This run uses the ASAP7 PDK with modified .lib files. The gates' delay, capacitance and power values were changed, so the results differ from those of the original ASAP7. The other PDK files (.lef, .gds, wire RC) are unchanged.

<file path="src/rtl/rotate_ctrl_debounce_if.sv">
// Button/status bundle between the board-facing control stage and its user.
// Master drives the raw buttons and observes the conditioned levels; slave is the debouncer.
interface rotate_ctrl_debounce_if;
    logic btn_en_raw;
    logic btn_dir_raw;
    logic en;
    logic cw;
    logic btn_evt;

    modport master (output btn_en_raw, output btn_dir_raw, input en, input cw, input btn_evt);
    modport slave  (input btn_en_raw, input btn_dir_raw, output en, output cw, output btn_evt);
endinterface

</file>
<file path="src/rtl/rotate_ctrl_debounce.sv">
// Run/pause and direction pushbutton conditioning: sync, debounce FSM, toggle registers.
// Optional long-press restore of en=1/cw=1 is built when ROTATE_CTRL_LONG_PRESS_EN is defined.

module rotate_ctrl_debounce_lane #(
    parameter int DEBOUNCE_CNT = 1_000_000
) (
    input  logic clk,
    input  logic rst_n,
    input  logic raw,
    output logic accept,
    output logic held,
    output logic idle
);
    localparam int CW = $clog2(DEBOUNCE_CNT);

    typedef enum logic [1:0] {IDLE, PRESS_WAIT, HELD, REL_WAIT} state_t;

    state_t          state_q, state_d;
    logic            s1_q, s1_d, s2_q, s2_d;
    logic [CW-1:0]   cnt_q, cnt_d;
    logic            cnt_done;

    assign cnt_done = (cnt_q == CW'(DEBOUNCE_CNT - 1));

    always_comb begin
        s1_d    = raw;
        s2_d    = s1_q;
        state_d = state_q;
        cnt_d   = cnt_q;
        accept  = 1'b0;
        case (state_q)
            IDLE: begin
                if (s2_q) begin
                    state_d = PRESS_WAIT;
                    cnt_d   = '0;
                end
            end
            PRESS_WAIT: begin
                if (!s2_q) begin
                    state_d = IDLE;
                end else if (cnt_done) begin
                    state_d = HELD;
                    accept  = 1'b1;
                end else begin
                    cnt_d = cnt_q + 1'b1;
                end
            end
            HELD: begin
                if (!s2_q) begin
                    state_d = REL_WAIT;
                    cnt_d   = '0;
                end
            end
            REL_WAIT: begin
                // A bounce back high returns straight to HELD without a new toggle
                if (s2_q) begin
                    state_d = HELD;
                end else if (cnt_done) begin
                    state_d = IDLE;
                end else begin
                    cnt_d = cnt_q + 1'b1;
                end
            end
            default: state_d = IDLE;
        endcase
    end

    always_ff @(posedge clk) begin
        if (!rst_n) begin
            s1_q    <= 1'b0;
            s2_q    <= 1'b0;
            state_q <= IDLE;
            cnt_q   <= '0;
        end else begin
            s1_q    <= s1_d;
            s2_q    <= s2_d;
            state_q <= state_d;
            cnt_q   <= cnt_d;
        end
    end

    assign held = (state_q == HELD);
    assign idle = (state_q == IDLE);
endmodule

module rotate_ctrl_debounce #(
    parameter int DEBOUNCE_CNT   = 1_000_000,
    parameter int LONG_PRESS_CNT = 100_000_000
) (
    input  logic                  clk,
    input  logic                  rst_n,
    rotate_ctrl_debounce_if.slave bus
);
    localparam int NUM_LANES = 2;

    if (DEBOUNCE_CNT < 2 || LONG_PRESS_CNT < 2) begin : g_bad_param
        $error("rotate_ctrl_debounce: DEBOUNCE_CNT and LONG_PRESS_CNT must be >= 2");
    end

    // Lane 0 = run/pause, lane 1 = direction
    logic [NUM_LANES-1:0] raw, accept, held, idle;
    assign raw = {bus.btn_dir_raw, bus.btn_en_raw};

    for (genvar i = 0; i < NUM_LANES; i++) begin : g_lane
        rotate_ctrl_debounce_lane #(.DEBOUNCE_CNT(DEBOUNCE_CNT)) u_lane (
            .clk    (clk),
            .rst_n  (rst_n),
            .raw    (raw[i]),
            .accept (accept[i]),
            .held   (held[i]),
            .idle   (idle[i])
        );
    end

    logic en_q, en_d, cw_q, cw_d, evt_q, evt_d;

`ifdef ROTATE_CTRL_LONG_PRESS_EN
    localparam int LW = $clog2(LONG_PRESS_CNT);

    logic [LW-1:0] lcnt_q, lcnt_d;
    logic          lp_done_q, lp_done_d;
    logic          lp_fire;

    // lp_done survives REL_WAIT bounces so one physical hold restores only once
    always_comb begin
        lcnt_d    = lcnt_q;
        lp_done_d = lp_done_q;
        lp_fire   = 1'b0;
        if (held[0]) begin
            if (lcnt_q != LW'(LONG_PRESS_CNT - 1)) begin
                lcnt_d = lcnt_q + 1'b1;
            end else if (!lp_done_q) begin
                lp_fire   = 1'b1;
                lp_done_d = 1'b1;
            end
        end else begin
            lcnt_d = '0;
        end
        if (idle[0]) lp_done_d = 1'b0;
    end

    always_ff @(posedge clk) begin
        if (!rst_n) begin
            lcnt_q    <= '0;
            lp_done_q <= 1'b0;
        end else begin
            lcnt_q    <= lcnt_d;
            lp_done_q <= lp_done_d;
        end
    end

    wire unused_lane = ^{held[1], idle[1]};
`else
    logic lp_fire;
    assign lp_fire = 1'b0;

    wire unused_lane = ^{held, idle};
`endif

    // Restore overrides any direction toggle landing on the same edge
    always_comb begin
        en_d  = en_q ^ accept[0];
        cw_d  = cw_q ^ accept[1];
        evt_d = |accept;
        if (lp_fire) begin
            en_d  = 1'b1;
            cw_d  = 1'b1;
            evt_d = 1'b1;
        end
    end

    always_ff @(posedge clk) begin
        if (!rst_n) begin
            en_q  <= 1'b1;
            cw_q  <= 1'b1;
            evt_q <= 1'b0;
        end else begin
            en_q  <= en_d;
            cw_q  <= cw_d;
            evt_q <= evt_d;
        end
    end

    assign bus.en      = en_q;
    assign bus.cw      = cw_q;
    assign bus.btn_evt = evt_q;
endmodule
</file>
<file path="src/flat_wrapper.sv">
// flat-port wrapper written by rule: the top's interface ports become plain ports
module rotate_ctrl_debounce_flat 
#(
    parameter int DEBOUNCE_CNT   = 1_000_000,
    parameter int LONG_PRESS_CNT = 100_000_000
)
  (clk, rst_n, bus_btn_en_raw, bus_btn_dir_raw, bus_en, bus_cw, bus_btn_evt);
  rotate_ctrl_debounce_if bus_i ();
  input  logic clk;
  input  logic rst_n;
  input wire logic [$bits(bus_i.btn_en_raw)-1:0] bus_btn_en_raw;
  input wire logic [$bits(bus_i.btn_dir_raw)-1:0] bus_btn_dir_raw;
  output wire logic [$bits(bus_i.en)-1:0] bus_en;
  output wire logic [$bits(bus_i.cw)-1:0] bus_cw;
  output wire logic [$bits(bus_i.btn_evt)-1:0] bus_btn_evt;
  assign bus_i.btn_en_raw = bus_btn_en_raw;
  assign bus_i.btn_dir_raw = bus_btn_dir_raw;
  assign bus_en = bus_i.en;
  assign bus_cw = bus_i.cw;
  assign bus_btn_evt = bus_i.btn_evt;
  rotate_ctrl_debounce #(.DEBOUNCE_CNT(DEBOUNCE_CNT), .LONG_PRESS_CNT(LONG_PRESS_CNT)) u_core (.clk(clk), .rst_n(rst_n), .bus(bus_i));
endmodule
</file>
<file path="config.mk">
export PLATFORM = asap7
export DESIGN_NAME = rotate_ctrl_debounce_flat
export DESIGN_NICKNAME = d
export VERILOG_FILES = /design/src/rtl/rotate_ctrl_debounce_if.sv /design/src/rtl/rotate_ctrl_debounce.sv /design/src/flat_wrapper.sv
export SDC_FILE = /design/constraint.sdc
export NUM_CORES = 1
export LEC_CHECK = 0
export BUFFER_PORTS_ARGS = -buffer_cell BUFx2_ASAP7_75t_R
export CAP_MARGIN = 30
export CORE_ASPECT_RATIO = 0.7
export CORE_MARGIN = 1
export CORE_UTILIZATION = 50
export CORNER = WC
export DETAILED_ROUTE_END_ITERATION = 7
export PLACE_DENSITY = 0.71
export SLEW_MARGIN = 20
export SYNTH_ARGS = -nofsm -noshare
export SYNTH_HDL_FRONTEND = slang
export SYNTH_SLANG_ARGS = --single-unit
export WC_NLDM_LIB_FILES = /design/modified/asap7sc7p5t_AO_RVT_SS_nldm_211120.lib /design/modified/asap7sc7p5t_INVBUF_RVT_SS_nldm_220122.lib /design/modified/asap7sc7p5t_OA_RVT_SS_nldm_211120.lib /design/modified/asap7sc7p5t_SIMPLE_RVT_SS_nldm_211120.lib /design/modified/asap7sc7p5t_SEQ_RVT_SS_nldm_220123.lib
</file>
<file path="constraint.sdc">
# times in ps, capacitances in fF
create_clock -name clk -period 1431 [get_ports clk]
set_input_delay 71.55 -clock clk [delete_from_list [all_inputs] [get_ports clk]]
set_output_delay 71.55 -clock clk [all_outputs]
set_load 5 [all_outputs]
</file>
<file path="asap7_excerpts/config.mk">
# From asap7/config.mk (excerpt)
# The design's config.mk overrides what is set with ?=.
export DONT_USE_CELLS          = *x1p*_ASAP7* *xp*_ASAP7*
export DONT_USE_CELLS          += SDF* ICG*
export PLACE_DENSITY ?= 0.60
export MIN_ROUTING_LAYER       ?= M2
export MIN_CLK_ROUTING_LAYER   ?= M4
export MAX_ROUTING_LAYER       ?= M7
</file>
<file path="asap7_excerpts/tech.lef">
# From asap7/lef/asap7_tech_1x_201209.lef (excerpt)
LAYER M2
  TYPE ROUTING ;
  DIRECTION HORIZONTAL ;
  WIDTH 0.018 ;
  PITCH 0.045 0.036 ;
END M2
LAYER M3
  TYPE ROUTING ;
  DIRECTION VERTICAL ;
  PITCH 0.036 ;
  WIDTH 0.018 ;
END M3
LAYER M4
  TYPE ROUTING ;
  DIRECTION HORIZONTAL ;
  PITCH 0.048 ;
  WIDTH 0.024 ;
END M4
LAYER M5
  TYPE ROUTING ;
  DIRECTION VERTICAL ;
  PITCH 0.048 ;
  WIDTH 0.024 ;
END M5
LAYER M6
  TYPE ROUTING ;
  DIRECTION HORIZONTAL ;
  PITCH 0.064 ;
  WIDTH 0.032 ;
END M6
LAYER M7
  TYPE ROUTING ;
  DIRECTION VERTICAL ;
  PITCH 0.064 ;
  WIDTH 0.032 ;
  TYPE ROUTING ;
  DIRECTION VERTICAL ;
END M7
# From asap7/lef/asap7sc7p5t_28_R_1x_220121a.lef (excerpt)
SITE asap7sc7p5t
  CLASS CORE ;
  SIZE 0.054 BY 0.270 ;
END asap7sc7p5t
</file>
<file path="asap7_excerpts/setRC.tcl">
# From asap7/setRC.tcl (excerpt)
# kohm/um and fF/um, for estimates until the routed wires are extracted.
set_layer_rc -layer M2 -resistance 4.62311E-02 -capacitance 1.84542E-01
set_layer_rc -layer M3 -resistance 3.63251E-02 -capacitance 1.53955E-01
set_layer_rc -layer M4 -resistance 2.03083E-02 -capacitance 1.89434E-01
set_layer_rc -layer M5 -resistance 1.93005E-02 -capacitance 1.71593E-01
set_layer_rc -layer M6 -resistance 1.18619E-02 -capacitance 1.76146E-01
set_layer_rc -layer M7 -resistance 1.25311E-02 -capacitance 1.47030E-01
set_wire_rc -signal -resistance 3.23151E-02 -capacitance 1.73323E-01
set_wire_rc -clock -resistance 5.13971E-02 -capacitance 1.44549E-01
</file>
<file path="asap7_excerpts/modified/cells.lib">
/* modified .lib: these are not the original PDK's values */
/* An excerpt, not the whole library; the values are the modified ones that the flow read. It holds,
   for a selection of cell families, the type with the most instances after synthesis of the first
   run. Some cells of the worst setup path after layout of the first run are included. Some of that
   path's arcs have their delay table, with only the index points near the path's slews and loads.
   Of an arc's conditions, only those that set its delay on the path are kept. The other tables are
   samples, cut to their first index points. All files have the units and conditions of the first.
   Other cells, attributes and tables are omitted. */
/* /design/modified/asap7sc7p5t_AO_RVT_SS_nldm_211120.lib (modified) */
library (asap7sc7p5t_AO_RVT_SS_nldm_211120) {
  delay_model : table_lookup;
  capacitive_load_unit (1,ff);
  leakage_power_unit : "1pW";
  time_unit : "1ps";
  voltage_unit : "1V";
  nom_voltage : 0.63;
  lu_table_template (delay_template_7x7_x1) {
    variable_1 : input_net_transition;
    variable_2 : total_output_net_capacitance;
  }
  cell (AO21x1_ASAP7_75t_R) {
    area : 0.08748;
    leakage_power () {
      value : 2441.22;
    }
    pin (Y) {
      direction : output;
      function : "(A1 * A2) + (B)";
    }
    pin (A1) {
      direction : input;
      capacitance : 0.509361;
    }
    pin (A2) {
      direction : input;
      capacitance : 0.522969;
    }
    pin (B) {
      direction : input;
      capacitance : 0.52385;
    }
  }
  cell (AO31x2_ASAP7_75t_R) {
    area : 0.23328;
    pin (Y) {
      direction : output;
      function : "(A1 * A2 * A3) + (B)";
      timing () {
        related_pin : "A1";
        timing_sense : positive_unate;
        timing_type : combinational;
        cell_rise (delay_template_7x7_x1) {
          index_1 ("10, 20, 40, 80");
          index_2 ("11.52, 23.04, 46.08");
          values ( \
            "69.9686, 109.374, 187.764", \
            "73.2207, 112.617, 191.005", \
            "79.419, 118.842, 197.256", \
            "89.3701, 128.844, 207.264" \
          );
        }
      }
    }
    pin (A1) {
      direction : input;
      capacitance : 1.0146;
    }
    pin (A2) {
      direction : input;
      capacitance : 0.942689;
    }
    pin (A3) {
      direction : input;
      capacitance : 0.933453;
    }
    pin (B) {
      direction : input;
      capacitance : 0.850628;
    }
  }
}
/* /design/modified/asap7sc7p5t_INVBUF_RVT_SS_nldm_220122.lib (modified) */
library (asap7sc7p5t_INVBUF_RVT_SS_nldm_211120) {
  lu_table_template (delay_template_7x7_x1) {
    variable_1 : input_net_transition;
    variable_2 : total_output_net_capacitance;
  }
  cell (BUFx2_ASAP7_75t_R) {
    area : 0.0729;
    leakage_power () {
      value : 3281.47;
    }
    pin (Y) {
      direction : output;
      function : "A";
      timing () {
        related_pin : "A";
        timing_sense : positive_unate;
        timing_type : combinational;
        cell_rise (delay_template_7x7_x1) {
          index_1 ("5, 10");
          index_2 ("1.44, 2.88, 5.76");
          values ( \
            "32.9496, 40.1015, 53.1433", \
            "35.5107, 42.6946, 55.6022" \
          );
        }
      }
    }
    pin (A) {
      direction : input;
      capacitance : 0.633125;
    }
  }
  cell (INVx1_ASAP7_75t_R) {
    area : 0.04374;
    leakage_power () {
      value : 1180.95;
    }
    pin (Y) {
      direction : output;
      function : "!A";
      timing () {
        related_pin : "A";
        timing_sense : negative_unate;
        timing_type : combinational;
        cell_rise (delay_template_7x7_x1) {
          index_1 ("5, 10");
          index_2 ("0.72, 1.44");
          values ( \
            "12.2213, 17.9867", \
            "14.3978, 20.2029" \
          );
        }
      }
    }
    pin (A) {
      direction : input;
      capacitance : 0.71767;
    }
  }
}
/* /design/modified/asap7sc7p5t_OA_RVT_SS_nldm_211120.lib (modified) */
library (asap7sc7p5t_OA_RVT_SS_nldm_211120) {
  lu_table_template (delay_template_7x7_x1) {
    variable_1 : input_net_transition;
    variable_2 : total_output_net_capacitance;
  }
  cell (OA211x2_ASAP7_75t_R) {
    area : 0.11664;
    leakage_power () {
      value : 4040.5;
    }
    pin (Y) {
      direction : output;
      function : "(A1 * B * C) + (A2 * B * C)";
      timing () {
        related_pin : "C";
        timing_sense : positive_unate;
        timing_type : combinational;
        when : "(A1 * A2 * B)";
        cell_fall (delay_template_7x7_x1) {
          index_1 ("20, 40, 80");
          index_2 ("1.44, 2.88");
          values ( \
            "104.243, 115.128", \
            "117.084, 127.908", \
            "143.133, 153.821" \
          );
        }
      }
    }
    pin (A1) {
      direction : input;
      capacitance : 0.61995;
    }
    pin (A2) {
      direction : input;
      capacitance : 0.659522;
    }
    pin (B) {
      direction : input;
      capacitance : 0.499971;
    }
    pin (C) {
      direction : input;
      capacitance : 0.513964;
    }
  }
  cell (OAI21x1_ASAP7_75t_R) {
    area : 0.11664;
    pin (Y) {
      direction : output;
      function : "(!A1 * !A2) + (!B)";
      timing () {
        related_pin : "A2";
        timing_sense : negative_unate;
        timing_type : combinational;
        cell_fall (delay_template_7x7_x1) {
          index_1 ("80, 160");
          index_2 ("0.72, 1.44, 2.88");
          values ( \
            "42.6175, 51.2775, 66.009", \
            "55.846, 67.6902, 87.3166" \
          );
        }
      }
    }
    pin (A1) {
      direction : input;
      capacitance : 1.40869;
    }
    pin (A2) {
      direction : input;
      capacitance : 1.19788;
    }
    pin (B) {
      direction : input;
      capacitance : 1.59956;
    }
  }
}
/* /design/modified/asap7sc7p5t_SIMPLE_RVT_SS_nldm_211120.lib (modified) */
library (asap7sc7p5t_SIMPLE_RVT_SS_nldm_211120) {
  lu_table_template (delay_template_7x7_x1) {
    variable_1 : input_net_transition;
    variable_2 : total_output_net_capacitance;
  }
  power_lut_template (power_template_7x7_x1) {
    variable_1 : input_transition_time;
    variable_2 : total_output_net_capacitance;
  }
  cell (AND3x1_ASAP7_75t_R) {
    area : 0.08748;
    leakage_power () {
      value : 1553.03;
    }
    pin (Y) {
      direction : output;
      function : "(A * B * C)";
      internal_power () {
        related_pin : "C";
        rise_power (power_template_7x7_x1) {
          index_1 ("5, 10");
          index_2 ("0.72, 1.44, 2.88");
          values ( \
            "0.0759247, 0.0787462, 0.0816472", \
            "0.0741128, 0.0768715, 0.0797696" \
          );
        }
      }
    }
    pin (A) {
      direction : input;
      capacitance : 0.543181;
    }
    pin (B) {
      direction : input;
      capacitance : 0.506022;
    }
    pin (C) {
      direction : input;
      capacitance : 0.50524;
    }
  }
  cell (AND4x1_ASAP7_75t_R) {
    area : 0.10206;
    pin (Y) {
      direction : output;
      function : "(A * B * C * D)";
      timing () {
        related_pin : "B";
        timing_sense : positive_unate;
        timing_type : combinational;
        cell_rise (delay_template_7x7_x1) {
          index_1 ("160, 320");
          index_2 ("0.72, 1.44");
          values ( \
            "79.3211, 87.0239", \
            "100.855, 109.139" \
          );
        }
      }
    }
    pin (A) {
      direction : input;
      capacitance : 0.54753;
    }
    pin (B) {
      direction : input;
      capacitance : 0.505832;
    }
    pin (C) {
      direction : input;
      capacitance : 0.502236;
    }
    pin (D) {
      direction : input;
      capacitance : 0.521216;
    }
  }
  cell (NAND2x1_ASAP7_75t_R) {
    area : 0.08748;
    leakage_power () {
      value : 1438.06;
    }
    pin (Y) {
      direction : output;
      function : "(!A) + (!B)";
      timing () {
        related_pin : "A";
        timing_sense : negative_unate;
        timing_type : combinational;
        cell_rise (delay_template_7x7_x1) {
          index_1 ("5, 10, 20");
          index_2 ("0.72, 1.44");
          values ( \
            "18.2664, 24.0584", \
            "20.2728, 26.1146", \
            "24.5899, 30.3962" \
          );
        }
      }
      internal_power () {
        related_pin : "B";
        rise_power (power_template_7x7_x1) {
          index_1 ("5, 10, 20");
          index_2 ("0.72, 1.44, 2.88");
          values ( \
            "0.148641, 0.15329, 0.156672", \
            "0.142536, 0.148357, 0.152389", \
            "0.137796, 0.140936, 0.146814" \
          );
        }
      }
    }
    pin (A) {
      direction : input;
      capacitance : 1.25786;
    }
    pin (B) {
      direction : input;
      capacitance : 1.25724;
    }
  }
  cell (NOR2x1_ASAP7_75t_R) {
    area : 0.08748;
    leakage_power () {
      value : 2082.9;
    }
    pin (Y) {
      direction : output;
      function : "(!A * !B)";
      timing () {
        related_pin : "A";
        timing_sense : negative_unate;
        timing_type : combinational;
        cell_rise (delay_template_7x7_x1) {
          index_1 ("5, 10, 20");
          index_2 ("0.72, 1.44, 2.88");
          values ( \
            "12.8291, 17.1072, 25.57", \
            "14.3307, 18.6405, 27.1381", \
            "16.93, 21.2721, 29.8213" \
          );
        }
      }
    }
    pin (A) {
      direction : input;
      capacitance : 1.03423;
    }
    pin (B) {
      direction : input;
      capacitance : 1.05122;
    }
  }
  cell (OR4x1_ASAP7_75t_R) {
    area : 0.10206;
    leakage_power () {
      value : 1725.03;
    }
    pin (Y) {
      direction : output;
      function : "(A) + (B) + (C) + (D)";
      timing () {
        related_pin : "A";
        timing_sense : positive_unate;
        timing_type : combinational;
        cell_rise (delay_template_7x7_x1) {
          index_1 ("5, 10");
          index_2 ("0.72, 1.44, 2.88");
          values ( \
            "17.9799, 22.5313, 31.2508", \
            "19.7277, 24.28, 33.047" \
          );
        }
      }
    }
    pin (A) {
      direction : input;
      capacitance : 0.814362;
    }
    pin (B) {
      direction : input;
      capacitance : 0.749524;
    }
    pin (C) {
      direction : input;
      capacitance : 0.743604;
    }
    pin (D) {
      direction : input;
      capacitance : 0.771671;
    }
  }
  cell (XNOR2x2_ASAP7_75t_R) {
    area : 0.16038;
    leakage_power () {
      value : 5018.34;
    }
    pin (Y) {
      direction : output;
      function : "(A * B) + (!A * !B)";
      timing () {
        related_pin : "A";
        timing_sense : positive_unate;
        timing_type : combinational;
        when : "B";
        cell_rise (delay_template_7x7_x1) {
          index_1 ("5, 10");
          index_2 ("1.44, 2.88, 5.76");
          values ( \
            "32.2259, 38.1732, 48.4491", \
            "33.5633, 39.5127, 49.7896" \
          );
        }
      }
    }
    pin (A) {
      direction : input;
      capacitance : 0.875125;
    }
    pin (B) {
      direction : input;
      capacitance : 0.833027;
    }
  }
}
/* /design/modified/asap7sc7p5t_SEQ_RVT_SS_nldm_220123.lib (modified) */
library (asap7sc7p5t_SEQ_RVT_SS_nldm_220123) {
  lu_table_template (delay_template_7x7) {
    variable_1 : input_net_transition;
    variable_2 : total_output_net_capacitance;
  }
  power_lut_template (passive_power_template_7x1) {
    variable_1 : input_transition_time;
  }
  cell (DFFHQNx1_ASAP7_75t_R) {
    area : 0.2916;
    leakage_power () {
      value : 2990.83;
    }
    pin (QN) {
      direction : output;
      function : "IQN";
      timing () {
        related_pin : "CLK";
        timing_sense : non_unate;
        timing_type : rising_edge;
        cell_rise (delay_template_7x7) {
          index_1 ("40, 80, 160, 320");
          index_2 ("5.76, 11.52");
          values ( \
            "164.063, 214.982", \
            "177.952, 228.859", \
            "197.663, 248.587", \
            "225.2, 276.118" \
          );
        }
      }
    }
    pin (CLK) {
      direction : input;
      capacitance : 0.562764;
      internal_power () {
        when : "(!D * !QN)";
        fall_power (passive_power_template_7x1) {
          index_1 ("5, 10, 20");
          values ( \
            "0.352016, 0.350375, 0.34718" \
          );
        }
      }
    }
    pin (D) {
      direction : input;
      capacitance : 0.661155;
    }
    ff (IQN,IQNN) {
      clocked_on : "CLK";
      next_state : "!D";
    }
  }
}
</file>
(results with the modified .lib)
The excerpt's cells in the synthesized netlist of the first run.
Instances and area: DFFHQNx1 (number 51, area 14.872 um^2); INVx1 (number 35, area 1.531 um^2); AND3x1 (number 22, area 1.925 um^2); NAND2x1 (number 20, area 1.750 um^2); OR4x1 (number 16, area 1.633 um^2); OA211x2 (number 12, area 1.400 um^2); NOR2x1 (number 11, area 0.962 um^2); OAI21x1 (number 10, area 1.166 um^2); AO21x1 (number 10, area 0.875 um^2); AND4x1 (number 7, area 0.714 um^2); XNOR2x2 (number 6, area 0.962 um^2); BUFx2 (number 4, area 0.292 um^2); AO31x2 (number 2, area 0.467 um^2); other types (18) (number 68, area 7.523 um^2); total (number 274, area 36.071 um^2).

Cell delays on the worst setup path of the routed design of the first run. With extracted wires. A load is pins plus wire; the timer also models wire resistance, so a delay can differ from the table's value at that load.

Kind: flip-flop to flip-flop. Clock arrival at the launching flip-flop: 132.6 ps.

Arcs: DFFHQNx1 (timing arc CLK to QN, edges rise to rise, input wire delay 0.0 ps, input slew 114.9 ps, load capacitance 7.31 fF, cell delay 199.8 ps); AND4x1 (timing arc B to Y, edges rise to rise, input wire delay 0.7 ps, input slew 163.7 ps, load capacitance 0.88 fF, cell delay 81.5 ps); AND5x2 (timing arc E to Y, edges rise to rise, input wire delay 0.0 ps, input slew 31.7 ps, load capacitance 2.40 fF, cell delay 76.2 ps); AO31x2 (timing arc A1 to Y, edges rise to rise, input wire delay 0.4 ps, input slew 37.7 ps, load capacitance 16.09 fF, cell delay 92.5 ps); OAI21x1 (timing arc A2 to Y, edges rise to fall, input wire delay 3.9 ps, input slew 136.1 ps, load capacitance 0.60 fF, cell delay 50.1 ps); OA211x2 (timing arc C to Y, edges fall to fall, input wire delay 0.0 ps, input slew 56.7 ps, load capacitance 0.70 fF, cell delay 122.4 ps).

Arrival: 760.3 ps. Data required time: 1566.1 ps. Path slack: 805.8 ps.

(results with the modified .lib)
==> qor.csv, run 1 <==
metric,value,unit
status,"complete, no violations",
post-synthesis register bit count,51,
root buf cell,BUFx2,
Wirelength per Cell,1.62,µm
cells after synthesis,274,
Multi-input gate area,18.7,µm²
DR WL M3,222,µm
worst min-delay path class,in2reg,
post_cts resized,0,
syn avg cell area,0.132,µm²
M4 WL post-DR,48,µm
Worst VDD drop,456,µV
min-delay src,rst_n,
PwrDens,1200,mW/mm²
Final Max Slew Viols,0,
maximum fanout along the worst path,15,
Async SR Flop Fraction,0,%
CTS Buf Count,5,
largest net degree at the start of global routing,20,
clk buf depth,2,
R2R setup slack,806,ps
synthesized cell area,36.1,µm²
Final Hold Viols,0,
I/O pins,7,
global route overflow,0,
Routed M2 length,268,µm
IO buf count,6,
final worst path period share,43.7,%
relative slew slack,39.0,%
Inserted Diodes,0,
Final Skew,17.9,ps
"most common cell after layout, fill and taps aside",DFFHQNx1,
Yosys warning count,1,
DR pass1 iterations,4,
Crit. End Element,register,
Final Routed Wirelength,548,µm
CTS sink cnt,51,
worst path required time,1566,ps
crit path from,u_core.g_lane[0].u_lane.cnt_q[10]$_SDFFE_PN0P_,
Fillers,377,
Clock transition at path regs,115,ps
syn_nets,278,
"Data arrival, critical path",760,ps
Total Nets Final,290,
Initial Util,50.9,%
"Distinct cells, synth",31,
global-route wire length before repair,919,µm
RSZ-0062 raised after global routing,no,
"Area growth, synth to finish",6.35,%
H-tree depth,2,
TritonCTS clock tree,built,
post-route setup slack,806,ps
row cnt,26,
chip height,9.11,µm
reg-to-reg endpoint,u_core.g_lane[0].u_lane.cnt_q[2]$_SDFFE_PN0P_,
DR vias/cell,7.07,
Skew-Pair Late Insertion Delay,134,ps
Static Leak,628,nW
core region area,70.9,µm²
vias in the first global route,2077,
critical path launch point type,register,
post-CTS setup buffer count,0,
Setup Crit Path Kind,reg2reg,
# setup viols final,0,
FF-to-FF path depth,5,
Critical Path Sink,u_core.g_lane[0].u_lane.cnt_q[2]$_SDFFE_PN0P_,
residual DRC count,0,
f_max,1600,MHz
Final Wtd Congestion,0.545,
Die X,12.2,µm
register area,14.9,µm²
worst flop-to-flop path startpoint,u_core.g_lane[0].u_lane.cnt_q[10]$_SDFFE_PN0P_,
share of layout cells above drive strength 1,26.1,%
fin crit period,625,ps
"Seq/Total Area, Yosys",41.2,%
MaxCap Viol Count,0,
overall die area,111,µm²
All-Layer GR Usage,6.37,%
most frequent cells in the layout,"DFFHQNx1, INVx1, AND3x1, NAND2x1, BUFx2",
DR vias,2396,
DPL Wire Length,407,µm
Main synth FF type,DFFHQNx1,
Slew @ Worst Pin,195,ps
DR iter-0 viols,44,
Setup TNS Final,0,ps
Post-DRT Antenna Nets,0,
dpl ws,833,ps
-- synth_stat cells (all sizes together) (5+ instances only) --
master   n  share of area, %
XNOR2    6               2.7
INV     35               4.2
AND3    22               5.3
AOI21    6               1.9
OA21     5               1.4
AO21    10               2.4
OR2     11               2.7
OR3     11               2.7
AND4     8               2.3
OR5      5               1.6
OR4     20               5.8
OAI21   10               3.2
BUF      9               2.7
DFFHQN  51                41
OA211   12               3.9
NAND2   20               4.9
NOR2    11               2.7
AND2    10               2.4
-- worst max-delay path: stages (launching register included) --
cell      delay, ps
DFFHQNx1        200
AND4x1           81
AND5x2           76
AO31x2           93
OAI21x1          50
OA211x2         122
-- layout make-up --
class,count,area share (%)
Multi-Input combinational cell,179,48.8
Sequential cell,51,38.8
Inverter,35,3.99
Tap cell,52,3.95
Timing Repair Buffer,14,2.81
Clock buffer,7,1.44
Clock inverter,1,0.266
-- stage by stage --
stage	total power (W)	hold slack (ps)	instances	cell area [µm²]	util (%)
CTS	0.0000462	9.83	339	38.4	54.1
global route	0.0000474	8.34	339	38.4	54.1
finish	0.0000459	13.7	339	38.4	54.1
detailed placement	0.0000297	94.7	325	37.3	52.6
floorplan	0.0000296	80.4	274	36.1	-
global placement	0.0000297	93.7	323	37.1	52.3
-- state kept, by name, summed over array words and instances, names as in the netlist --
signal / cells
u_core.bus.btn_evt: 1
u_core.bus.cw: 1
u_core.bus.en: 1
u_core.g_lane.u_lane.cnt_q: 40
u_core.g_lane.u_lane.s1_q: 2
u_core.g_lane.u_lane.s2_q: 2
u_core.g_lane.u_lane.state_q: 4
-- kinds of logic after synthesis --
family,after synthesis,share of synthesized area (%)
XOR/XNOR,7,3.11
flip-flops,51,41.2
AO/OA/AOI/OAI,48,15.7
AND/OR/NAND/NOR,124,33.0
buffers and inverters,44,6.91
-- power breakdown --
part	switching (W)	internal, W
clock	0.0000123	0.00000453
combinational	0.00000146	0.000000764
sequential	0.000000155	0.0000261
-- how the worst min path moves through the flow --
stage,end,slack [ps],depth (start not counted)
after floorplan,u_core.g_lane[0].u_lane.s1_q$_SDFF_PN0_,80,1
after global placement,u_core.g_lane[0].u_lane.s2_q$_SDFF_PN0_,94,1
after detailed placement,u_core.g_lane[0].u_lane.s2_q$_SDFF_PN0_,95,1
after CTS,u_core.bus.en$_SDFF_PN1_,10,3
after global routing,u_core.bus.en$_SDFF_PN1_,8,3
final,u_core.bus.en$_SDFF_PN1_,14,3
-- per-layer routing --
metal | up-vias | track usage [%] | part of all wire (%)
M1 | 985 | - | -
M7 | - | 0 | 0
M6 | 0 | 0 | 0
M3 | 119 | 10.4 | 41
M2 | 1283 | 17.5 | 49
M4 | 9 | 1.64 | 8.8
M5 | 0 | 1.55 | 1.6
-- repair_timing --
action	4_1_cts	5_1_grt
endpoints found under the setup margin	0	0
endpoints found under the hold margin	4	0
hold buffers	6	0
(Power assumes the default switching activity.)
==> inputs of run 2 (changes only) <==
- PLACE_DENSITY: 0.71 -> 0.74
- clock period: 1431 -> 550 ps (I/O delays scaled with it)
(results with the modified .lib)
==> qor.csv, run 2 (synthesized netlist as in run 1, its figures left out) <==
metric,value,unit
H-tree depth,2,
DR pass1 iterations,4,
Final Skew,16.5,ps
Final Wtd Congestion,0.580,
Die X,12.2,µm
min-delay src,rst_n,
Post-Layout Cell Count,378,
DPL Wire Length,431,µm
Final Hold Viols,0,
"most common cell after layout, fill and taps aside",BUFx2,
"Data arrival, critical path",639,ps
reg-to-reg endpoint,u_core.g_lane[0].u_lane.cnt_q[15]$_SDFFE_PN0P_,
"Area growth, synth to finish",15.2,%
most frequent cells in the layout,"BUFx2, DFFHQNx1, INVx1, AND3x1, NAND2x1",
f_max,1860,MHz
IO buf count,6,
root buf cell,BUFx2,
Hold Crit Depth,3,
status,"complete, no violations",
Inserted Diodes,0,
Clock transition at path regs,112,ps
Skew-Pair Late Insertion Delay,133,ps
maximum fanout along the worst path,8,
overall die area,111,µm²
CTS Buf Count,5,
RSZ-0062 raised after global routing,no,
final worst path period share,97.5,%
Static Leak,738,nW
Final Routed Wirelength,595,µm
Final Power,0.000120,W
worst flop-to-flop path startpoint,u_core.g_lane[0].u_lane.cnt_q[2]$_SDFFE_PN0P_,
Cells after DPL,350,
DR vias,2554,
row cnt,26,
All-Layer GR Usage,6.64,%
critical path launch point type,register,
vias in the first global route,2183,
Worst VDD drop,1260,µV
core region area,70.9,µm²
# setup viols final,0,
largest net degree at the start of global routing,17,
I/O pins,7,
Crit. End Element,register,
Slew @ Worst Pin,133,ps
Largest register FFs,40,
global-route wire length before repair,963,µm
PwrDens,2890,mW/mm²
MaxCap Viol Count,0,
DR vias/cell,6.76,
Total Nets Final,329,
FF-to-FF path depth,5,
worst path required time,653,ps
Initial Util,50.9,%
TritonCTS clock tree,built,
chip height,9.11,µm
Fillers,377,
Hold Path End,u_core.bus.btn_evt$_SDFF_PN0_,
global route overflow,0,
Top reg by flops,u_core.g_lane.u_lane.cnt_q,
Final Max Slew Viols,0,
Wirelength per Cell,1.57,µm
Post-DRT Antenna Nets,0,
CTS sink cnt,51,
DR iter-0 viols,56,
R2R setup slack,14,ps
fin crit period,536,ps
Setup Crit Path Kind,reg2reg,
relative slew slack,58.4,%
share of layout cells above drive strength 1,35.3,%
worst min-delay path class,in2reg,
residual DRC count,0,
clk buf depth,2,
largest registers,"u_core.g_lane.u_lane.cnt_q: 40 flops, u_core.g_lane.u_lane.state_q: 4 flops",
## run 2: metal layers
layer	up-vias	GRT usage [%]	wire, µm
M1	1066	-	-
M2	1373	18.2	300
M3	106	10.8	237
M4	9	1.64	47
M5	0	1.63	8
M6	0	0	0
M7	-	0	0
## run 2: power by group
group          switching [W]  internal (W)
combinational     0.00000419    0.00000278
clock              0.0000324     0.0000118
sequential       0.000000331     0.0000679
total              0.0000369     0.0000825
## run 2: final cells by class
| class | instances | area, µm² | share of cell area, % |
|---|---|---|---|
| Clock buffer | 7 | 0.554 | 1.33 |
| Clock inverter | 1 | 0.102 | 0.246 |
| Inverter | 35 | 1.53 | 3.69 |
| Multi-Input combinational cell | 180 | 19.0 | 45.6 |
| Sequential cell | 51 | 14.9 | 35.8 |
| Tap cell | 52 | 1.52 | 3.65 |
| Timing Repair Buffer | 52 | 4.01 | 9.65 |
## run 2: repair_timing
item	4_1_cts	5_1_grt
resized for setup	1	3
setup buffers	7	4
endpoints found under the setup margin	6	7
hold buffers	8	0
pin swaps	1	1
cloned	0	1
endpoints found under the hold margin	8	0
## run 2: critical path, cell delays in order, from the launching register on
cell,delay [ps]
DFFHQNx1,144
OR4x2,95
OR4x1,79
OR5x1,85
NAND2x1,28
OA211x2,74
## run 2: worst max path at each step
stage / slack, ps / end / depth (start not counted) / start
global route: 0.8 / u_core.g_lane[0].u_lane.cnt_q[15]$_SDFFE_PN0P_ / 5 / u_core.g_lane[0].u_lane.state_q[1]$_SDFFE_PN0P_
detailed placement: 13 / u_core.g_lane[0].u_lane.cnt_q[2]$_SDFFE_PN0P_ / 5 / u_core.g_lane[0].u_lane.cnt_q[8]$_SDFFE_PN0P_
global placement: 20 / u_core.g_lane[0].u_lane.cnt_q[3]$_SDFFE_PN0P_ / 5 / u_core.g_lane[0].u_lane.cnt_q[8]$_SDFFE_PN0P_
CTS: 2 / u_core.g_lane[0].u_lane.cnt_q[1]$_SDFFE_PN0P_ / 5 / u_core.g_lane[0].u_lane.cnt_q[11]$_SDFFE_PN0P_
finish: 14 / u_core.g_lane[0].u_lane.cnt_q[15]$_SDFFE_PN0P_ / 5 / u_core.g_lane[0].u_lane.cnt_q[2]$_SDFFE_PN0P_
floorplan: -16 / u_core.g_lane[0].u_lane.cnt_q[4]$_SDFFE_PN0P_ / 7 / u_core.g_lane[0].u_lane.cnt_q[10]$_SDFFE_PN0P_
## run 2: per-stage QoR
stage                     setup slack (ps)  setup TNS [ps]  hold WS [ps]  cell area, µm²  utilization [%]
final                                 13.8               0          4.16            41.5             58.6
after global routing                 0.756               0          2.87            41.5             58.6
after global placement                20.1               0          71.5            39.1             55.2
after floorplan                      -16.1           -16.3          36.4            36.1                -
after CTS                             2.25               0          3.93            41.0             57.8
after detailed placement              12.8               0          71.7            39.1             55.2
==> inputs of run 3 (changes only) <==
- CORE_UTILIZATION: 50 -> 37
- PLACE_DENSITY: 0.74 -> 0.59
(results with the modified .lib)
==> qor.csv, run 3 (synthesized netlist as in run 1, its figures left out) <==
metric,value,unit
status,"complete, no violations",
min-delay src,rst_n,
Util after Layout,43.9,%
core region area,95.4,µm²
gr busiest metal,M2,
root buf cell,BUFx4,
Initial Util,37.8,%
residual DRC count,0,
DR pass1 iterations,3,
Int Power,0.0000982,W
share of layout cells above drive strength 1,34.2,%
Total Nets Final,325,
H-tree depth,2,
f_max,1850,MHz
"most common cell after layout, fill and taps aside",DFFHQNx1,
I/O pins,7,
DPL Wire Length,471,µm
Final Skew,12.3,ps
TritonCTS clock tree,built,
DR iter-0 viols,41,
All-Layer GR Usage,5.70,%
overall die area,142,µm²
Crit path buffers/inverters,1,
CP max-delay cell,DFFHQNx1,
Flop pwr share,49.2,%
FF-to-FF path depth,6,
Final Power,0.000138,W
Skew-Pair Late Insertion Delay,128,ps
R2R setup slack,9,ps
DR vias,2569,
largest registers,"u_core.g_lane.u_lane.cnt_q: 40 flops, u_core.g_lane.u_lane.state_q: 4 flops",
reg-to-reg endpoint,u_core.g_lane[1].u_lane.state_q[1]$_SDFFE_PN0P_,
Final Hold Viols,0,
maximum fanout along the worst path,12,
clk buf depth,2,
Hold Path End,u_core.bus.en$_SDFF_PN1_,
Static Leak,745,nW
Psw,0.0000387,W
"Critical Path, Cell by Cell",OR4x1 -> OR5x1 -> OR4x1 -> BUFx6f -> NAND2x1 -> OA211x2,
row cnt,30,
dpl ws,16.5,ps
M3 Usage GRT,8.33,%
Die X,13.8,µm
"Top cell by count, worst path",OR4x1,
Final Max Slew Viols,0,
Final Routed Wirelength,647,µm
Final Wtd Congestion,0.592,
Wirelength per Cell,1.69,µm
final worst path period share,98.3,%
vias in the first global route,2117,
Cells after DPL,364,
CTS Buf Count,5,
Hold Crit Depth,4,
crit-path max cell delay,136,ps
Setup Crit Path Kind,reg2reg,
worst flop-to-flop path startpoint,u_core.g_lane[1].u_lane.cnt_q[3]$_SDFFE_PN0P_,
RSZ-0062 raised after global routing,no,
Setup TNS Final,0,ps
largest net degree at the start of global routing,17,
relative slew slack,47.0,%
# setup viols final,0,
Worst VDD drop,1240,µV
"delay-heaviest family, CP",simple AND/OR/NAND/NOR gates,
global-route wire length before repair,1.05,mm
PwrDens,3290,mW/mm²
Largest register FFs,40,
Post-Layout Cell Count,382,
worst min-delay path class,in2reg,
Post-DRT Antenna Nets,0,
Crit. End Element,register,
MaxCap Viol Count,0,
IO buf count,6,
DR vias/cell,6.73,
"Area growth, synth to finish",16.1,%
Clock transition at path regs,69,ps
worst path required time,656,ps
Sw Ratio,28.1,%
M4 Usage GRT,1.66,%
critical path launch point type,register,
fin crit period,541,ps
Fillers,469,
Slew @ Worst Pin,170,ps
most frequent cells in the layout,"DFFHQNx1, BUFx2, INVx1, AND3x1, NAND2x1",
post-route setup slack,9.21,ps
"Data arrival, critical path",647,ps
clock share of power,45.5,%
Comb power frac,5.3,%
global route overflow,0,
CTS sink cnt,51,
Top reg by flops,u_core.g_lane.u_lane.cnt_q,
Inserted Diodes,0,
M2 usage,17.0,%
chip height,10.3,µm
==> run 3: how the worst max path moves through the flow <==
stage	start	endpoint	slack, ps	depth (start not counted)
2_1_floorplan	u_core.g_lane[0].u_lane.cnt_q[10]$_SDFFE_PN0P_	u_core.g_lane[0].u_lane.cnt_q[4]$_SDFFE_PN0P_	-16	7
3_3_place_gp	u_core.g_lane[0].u_lane.cnt_q[3]$_SDFFE_PN0P_	u_core.g_lane[0].u_lane.cnt_q[11]$_SDFFE_PN0P_	22	5
3_5_place_dp	u_core.g_lane[0].u_lane.cnt_q[8]$_SDFFE_PN0P_	u_core.g_lane[0].u_lane.cnt_q[1]$_SDFFE_PN0P_	16	5
4_1_cts	u_core.g_lane[0].u_lane.cnt_q[3]$_SDFFE_PN0P_	u_core.g_lane[0].u_lane.cnt_q[11]$_SDFFE_PN0P_	11	5
5_1_grt	u_core.g_lane[1].u_lane.cnt_q[0]$_SDFFE_PN0P_	u_core.g_lane[1].u_lane.cnt_q[5]$_SDFFE_PN0P_	0.4	6
6_report	u_core.g_lane[1].u_lane.cnt_q[3]$_SDFFE_PN0P_	u_core.g_lane[1].u_lane.state_q[1]$_SDFFE_PN0P_	9	6
==> run 3: power groups by stage <==
| stage | logic, W | registers, W | clock network [W] |
|---|---|---|---|
| CTS | 0.00000731 | 0.0000677 | 0.0000637 |
| global placement | 0.00000645 | 0.0000705 | 0 |
| finish | 0.00000728 | 0.0000677 | 0.0000627 |
| detailed placement | 0.00000646 | 0.0000705 | 0 |
| floorplan | 0.00000541 | 0.0000705 | 0 |
| global route | 0.00000763 | 0.0000678 | 0.0000667 |
==> run 3: cell type report <==
type,instances,area (µm²),area share (%)
tap,60,1.75,4.18
multi-input combinational,180,18.9,45.2
inverter,35,1.53,3.66
timing repair buffer,48,3.62,8.64
clock buffer,7,1.06,2.54
clock inverter,1,0.102,0.244
sequential,51,14.9,35.5
==> run 3: routing by layer <==
layer / vias to the layer above / routed length (µm)
M7: - / 0
M2: 1392 / 339
M4: 6 / 50
M3: 113 / 249
M5: 0 / 8
M6: 0 / 0
M1: 1058 / -
==> run 3: per-stage QoR <==
stage / hold slack (ps) / instance area (µm²)
2_1_floorplan: 36.4 / 36.1
3_3_place_gp: 72.0 / 39.8
3_5_place_dp: 71.7 / 39.8
4_1_cts: 9.79 / 41.8
5_1_grt: 6.95 / 41.9
6_report: 9.37 / 41.9
==> run 3: repair_timing <==
action	4_1_cts	5_1_grt
gates cloned	1	0
resized for setup	0	1
setup endpoints to repair	3	2
endpoints found under the hold margin	4	0
setup buffers	1	1
hold buffers	7	0
==> run 3: worst reg2reg max path: stages, from the launching register on <==
cell and delay [ps]:
DFFHQNx1 136, OR4x1 69, OR5x1 72, OR4x1 78
BUFx6f 65, NAND2x1 30, OA211x2 73
